<file path="src/rtl/reg_strobe_sequencer.sv">
`default_nettype none
// ============================================================================
// Module  : reg_strobe_sequencer
// Brief   : Two-phase (address, then data) register strobe sequencer with a
//           synchronised strobe edge detector, auto-increment and sticky error.
// Revision: 1.0
// ============================================================================
module reg_strobe_sequencer #(
    parameter int ADDR_W      = 4,
    parameter int N_REGS      = 16,
    parameter int SYNC_STAGES = 2
) (
    input  logic              clk,
    input  logic              rst,
    input  logic [ADDR_W-1:0] data_in,
    input  logic              strob_in,
    input  logic              choose_data_reg,
    input  logic              auto_inc,
    output logic [N_REGS-1:0] strob_out_to_reg,
    output logic [ADDR_W-1:0] cur_addr,
    output logic              addr_valid,
    output logic              err
);

    typedef enum logic [0:0] {
        ST_IDLE  = 1'b0,
        ST_ARMED = 1'b1
    } state_t;

    localparam logic [ADDR_W:0]   C_NREGS = (ADDR_W + 1)'(N_REGS);
    localparam logic [ADDR_W-1:0] C_LAST  = ADDR_W'(N_REGS - 1);
    localparam logic [ADDR_W-1:0] C_ONE   = ADDR_W'(1);

    logic              w_s;
    logic              w_rise_now;
    logic              w_addr_ok;
    logic              w_fire;

    state_t            state_q,    state_d;
    logic [ADDR_W-1:0] cur_addr_q, cur_addr_d;
    logic              err_q,      err_d;
    logic [N_REGS-1:0] strob_q,    strob_d;
    logic              s_d_q,      s_d_d;
    logic              rise_q,     rise_d;
    logic [ADDR_W-1:0] addr_cap_q, addr_cap_d;
    logic              choose_cap_q, choose_cap_d;
    logic              inc_cap_q,  inc_cap_d;

    generate
        if (SYNC_STAGES == 0) begin : g_nosync
            assign w_s = strob_in;
        end else begin : g_sync
            logic [SYNC_STAGES-1:0] sync_q;
            always_ff @(posedge clk or posedge rst) begin
                if (rst) begin
                    sync_q <= '0;
                end else begin
                    sync_q[0] <= strob_in;
                    for (int i = 1; i < SYNC_STAGES; i++) begin
                        sync_q[i] <= sync_q[i-1];
                    end
                end
            end
            assign w_s = sync_q[SYNC_STAGES-1];
        end
    endgenerate

    // Rise is registered so the bus fields are captured alongside it, one clk
    // before the FSM acts on them.
    assign w_rise_now = w_s & ~s_d_q;
    assign w_addr_ok  = ({1'b0, addr_cap_q} < C_NREGS);

    always_comb begin
        s_d_d        = w_s;
        rise_d       = w_rise_now;
        addr_cap_d   = addr_cap_q;
        choose_cap_d = choose_cap_q;
        inc_cap_d    = inc_cap_q;
        if (w_rise_now) begin
            addr_cap_d   = data_in;
            choose_cap_d = choose_data_reg;
            inc_cap_d    = auto_inc;
        end

        state_d    = state_q;
        cur_addr_d = cur_addr_q;
        err_d      = err_q;
        w_fire     = 1'b0;
        if (rise_q) begin
            if (!choose_cap_q) begin
                if (w_addr_ok) begin
                    state_d    = ST_ARMED;
                    cur_addr_d = addr_cap_q;
                    err_d      = 1'b0;
                end else begin
                    state_d = ST_IDLE;
                    err_d   = 1'b1;
                end
            end else if (state_q == ST_ARMED) begin
                w_fire = 1'b1;
                if (inc_cap_q) begin
                    // Wrap at the last implemented register, not at 2**ADDR_W.
                    cur_addr_d = (cur_addr_q == C_LAST) ? '0 : cur_addr_q + C_ONE;
                end
            end else begin
                err_d = 1'b1;
            end
        end
    end

    generate
        for (genvar g = 0; g < N_REGS; g++) begin : g_dec
            assign strob_d[g] = w_fire & (cur_addr_q == ADDR_W'(g));
        end
    endgenerate

    always_ff @(posedge clk or posedge rst) begin
        if (rst) begin
            state_q      <= ST_IDLE;
            cur_addr_q   <= '0;
            err_q        <= 1'b0;
            strob_q      <= '0;
            s_d_q        <= 1'b0;
            rise_q       <= 1'b0;
            addr_cap_q   <= '0;
            choose_cap_q <= 1'b0;
            inc_cap_q    <= 1'b0;
        end else begin
            state_q      <= state_d;
            cur_addr_q   <= cur_addr_d;
            err_q        <= err_d;
            strob_q      <= strob_d;
            s_d_q        <= s_d_d;
            rise_q       <= rise_d;
            addr_cap_q   <= addr_cap_d;
            choose_cap_q <= choose_cap_d;
            inc_cap_q    <= inc_cap_d;
        end
    end

    assign strob_out_to_reg = strob_q;
    assign cur_addr         = cur_addr_q;
    assign addr_valid       = (state_q == ST_ARMED);
    assign err              = err_q;

endmodule
`default_nettype wire

</file>
<file path="config.mk">
export PLATFORM = asap7
export DESIGN_NAME = reg_strobe_sequencer
export DESIGN_NICKNAME = d
export VERILOG_FILES = /design/src/rtl/reg_strobe_sequencer.sv
export SDC_FILE = /design/constraint.sdc
export NUM_CORES = 1
export LEC_CHECK = 0
export BUFFER_PORTS_ARGS = -buffer_cell BUFx2_ASAP7_75t_R
export CAP_MARGIN = 20
export CORE_MARGIN = 1
export CORE_UTILIZATION = 45
export CORNER = TC
export DETAILED_ROUTE_END_ITERATION = 10
export HOLD_SLACK_MARGIN = 2.0
export PLACE_DENSITY = 0.68
export SYNTH_ARGS = -nofsm -noshare
export SYNTH_HDL_FRONTEND = slang
export SYNTH_SLANG_ARGS = --single-unit
</file>
<file path="constraint.sdc">
# times in ps, capacitances in fF
create_clock -name clk -period 230 [get_ports clk]
set_input_delay 57.5 -clock clk [delete_from_list [all_inputs] [get_ports clk]]
set_output_delay 57.5 -clock clk [all_outputs]
set_load 2 [all_outputs]
</file>
==> summary.txt <==
Unrepaired setup endpoints after global routing - yes
WHS - 20.4 ps
Initial Utilization - 0.469
Peak supply drop - 3980 uV
Number of flip-flops under the largest register name - 16
Arr. time, crit path - 169 ps
Wire length on M4 - 26 um
Buffers on Ports - 30
Congestion Overflow GR - 0
Total wire length - 302 um
Reg area - 12.1 sq um
H-tree Lvls - 2
Total Nets Final - 216
Synth Instances - 128
Clock sinks - 32
Die H - 8.67 um
Ant diodes - 0
Largest buffer count on any clock path - 2
Starting DRT DRC Count - 29
Largest net degree at the start of global routing - 33
WL per Instance - 1.18 um
Total power - 0.443 mW
Post-synth top area cell - DFFASRHQNx1
WL M2 - 112 um
Final setup fails - 0
Number of synthesis warnings - 1
Most frequent cells after synthesis - 32 x DFFASRHQNx1, 28 x INVx1, 11 x NAND2x1, 11 x NOR2x1, 11 x OA21x2
FF+latch count, synth - 32
DR vias/cell - 4.89
Worst Skew - 5.00 ps
Period utilization - 0.985
Share of cells above drive strength 1 - 0.385
Worst hold path type - in2reg
Gp weighted congestion - 0.497
Worst EP required - 173 ps
Seq/Total Area, Yosys - 0.606
DRT Pass-1 Iters - 2
DR WL M3 - 153 um
Core box area - 42.7 sq um
Minimum clock period - 227 ps
Final hold violation count - 0
Post-DP Area - 24.9 sq um
Row cnt - 24
CP startpoint kind - flip-flop
Top Ports - 31
Pwr/cell area - 16400 mW/mm^2
Least-Margin Pin Slew - 99.4 ps
CP endpoint kind - primary output
Post-synth top area share - 0.606
DRC violations left - 0
Setup TNS - 0 ps
Ys async rst share - 1.00
Slew Limit Headroom - 0.689
Die ar. - 75.1 sq um
Synth cell types - 24
ANT nets after route - 0
Die X - 8.67 um
Fillers - 239
Clk Latency, worst-skew pair - 50 ps
Dpl hpwl - 236 um
CTS Buf Count - 5
Status - finished, final reports clean
Worst Path Class, Setup - reg2out
CTS tree - done
CP Max Fanout - 3
FMAX - 4.41 GHz
Clock transition at path regs - 30 ps
Max-Cap Viols - 0
Max Slew Vio Count - 0
Layout area overhead - 34.8%
Synth Flop Type - DFFASRHQNx1
Fin area - 27.0 sq um
Detailed-route via count - 1251
Total GRT Usage - 0.0553
Cell with the most instances after synthesis - DFFASRHQNx1
Vias in the first global route - 1211
Synth Cell Area - 20.0 sq um
Area contributors post-synth - DFFASRHQNx1 61%, INVx1 6.1%, OA21x2 5.6%, NAND2x1 4.8%, NOR2x1 4.8%
Root Buffer - BUFx2
Multi-input gate area - 5.83 sq um
Wire length of the first global-routing pass - 530 um
Synth Area per Inst - 0.156 sq um
Pleak - 18.2 nW
==> repair_timing <==
item,4_1_cts,5_1_grt
gates cloned,0,0
setup buffers,6,4
gates resized for setup,13,3
hold endpoints to repair,1,0
hold buffers,1,0
endpoints found under the setup margin,4,4
==> worst max-delay path, cell delays in order, from the launching register on <==
cell	delay (ps)
DFFASRHQNx1	69
BUFx6f	25
INVx5	8
BUFx6f	15
==> per-stage QoR <==
step | cells | setup slack, ps | utilization
floorplan | 159 | 15.6 | -
global placement | 238 | 19.5 | 0.584
detailed placement | 238 | 17.5 | 0.584
CTS | 253 | 0.881 | 0.624
global route | 256 | -4.22 | 0.631
finish | 256 | 3.47 | 0.631
==> layout make-up <==
class                      instances  area share
clock buffer                       7      0.0265
clock inverter                     1     0.00270
inverter                          29      0.0546
multi-input combinational         60       0.216
sequential                        32       0.450
tap                               48      0.0519
tie                               32      0.0519
timing repair buffer              47       0.146
==> final timing paths <==
path	startpoint	end	slack, ps	cells after the start
max	cur_addr[0]$_DFFE_PP0P_	cur_addr[0]	3	3
min	strob_in	g_sync.sync_q[0]$_DFF_PP0_	20	2
max reg2reg	addr_valid$_DFFE_PP0P_	cur_addr[1]$_DFFE_PP0P_	8	5
min reg2reg	g_sync.sync_q[0]$_DFF_PP0_	g_sync.sync_q[1]$_DFF_PP0_	47	1
max in group asynchronous	rst	addr_valid$_DFFE_PP0P_	164	3
min in group asynchronous	rst	strob_out_to_reg[8]$_DFF_PP0_	37	3
==> per-layer routing <==
metal / vias up / share of wire / global-route usage
M1: 518 / - / -
M2: 666 / 0.37 / 0.111
M3: 54 / 0.51 / 0.111
M4: 13 / 0.086 / 0.0292
M5: 0 / 0.030 / 0.0192
M6: 0 / 0 / 0
M7: - / 0 / 0
==> placed cells by master (no fill, tap or decap), types with 2 or more instances in the layout <==
cell	netlist	final
INVx5	1	3
INVx1	28	24
AO21x1	3	3
AND2x2	3	3
BUFx2	2	33
AND4x1	2	2
DFFASRHQNx1	32	32
BUFx3	1	15
TIEHIx1	1	32
BUFx8	0	2
OA21x2	11	11
INVx2	0	2
AOI22x1	2	2
OR5x2	2	2
OR2x2	2	2
NOR2x1	11	11
NAND2x1	11	11
BUFx6f	3	4
AND3x1	6	6
==> report_power, final <==
| part | switching, mW | total [mW] | internal [mW] |
|---|---|---|---|
| Sequential | 0.0118 | 0.150 | 0.138 |
| Clock | 0.0535 | 0.106 | 0.0528 |
| Combinational | 0.0939 | 0.187 | 0.0927 |
==> cells by family (layout without fill, tap and decap cells) <==
logic type,Yosys count,after routing,share of synthesized area
and+or+nand+nor,40,40,0.183
buffers and inverters,35,84,0.0999
DFF,32,32,0.606
AOI/OAI and AO/OA,20,20,0.109
other,1,32,0.00219
(Power assumes the default switching activity.)
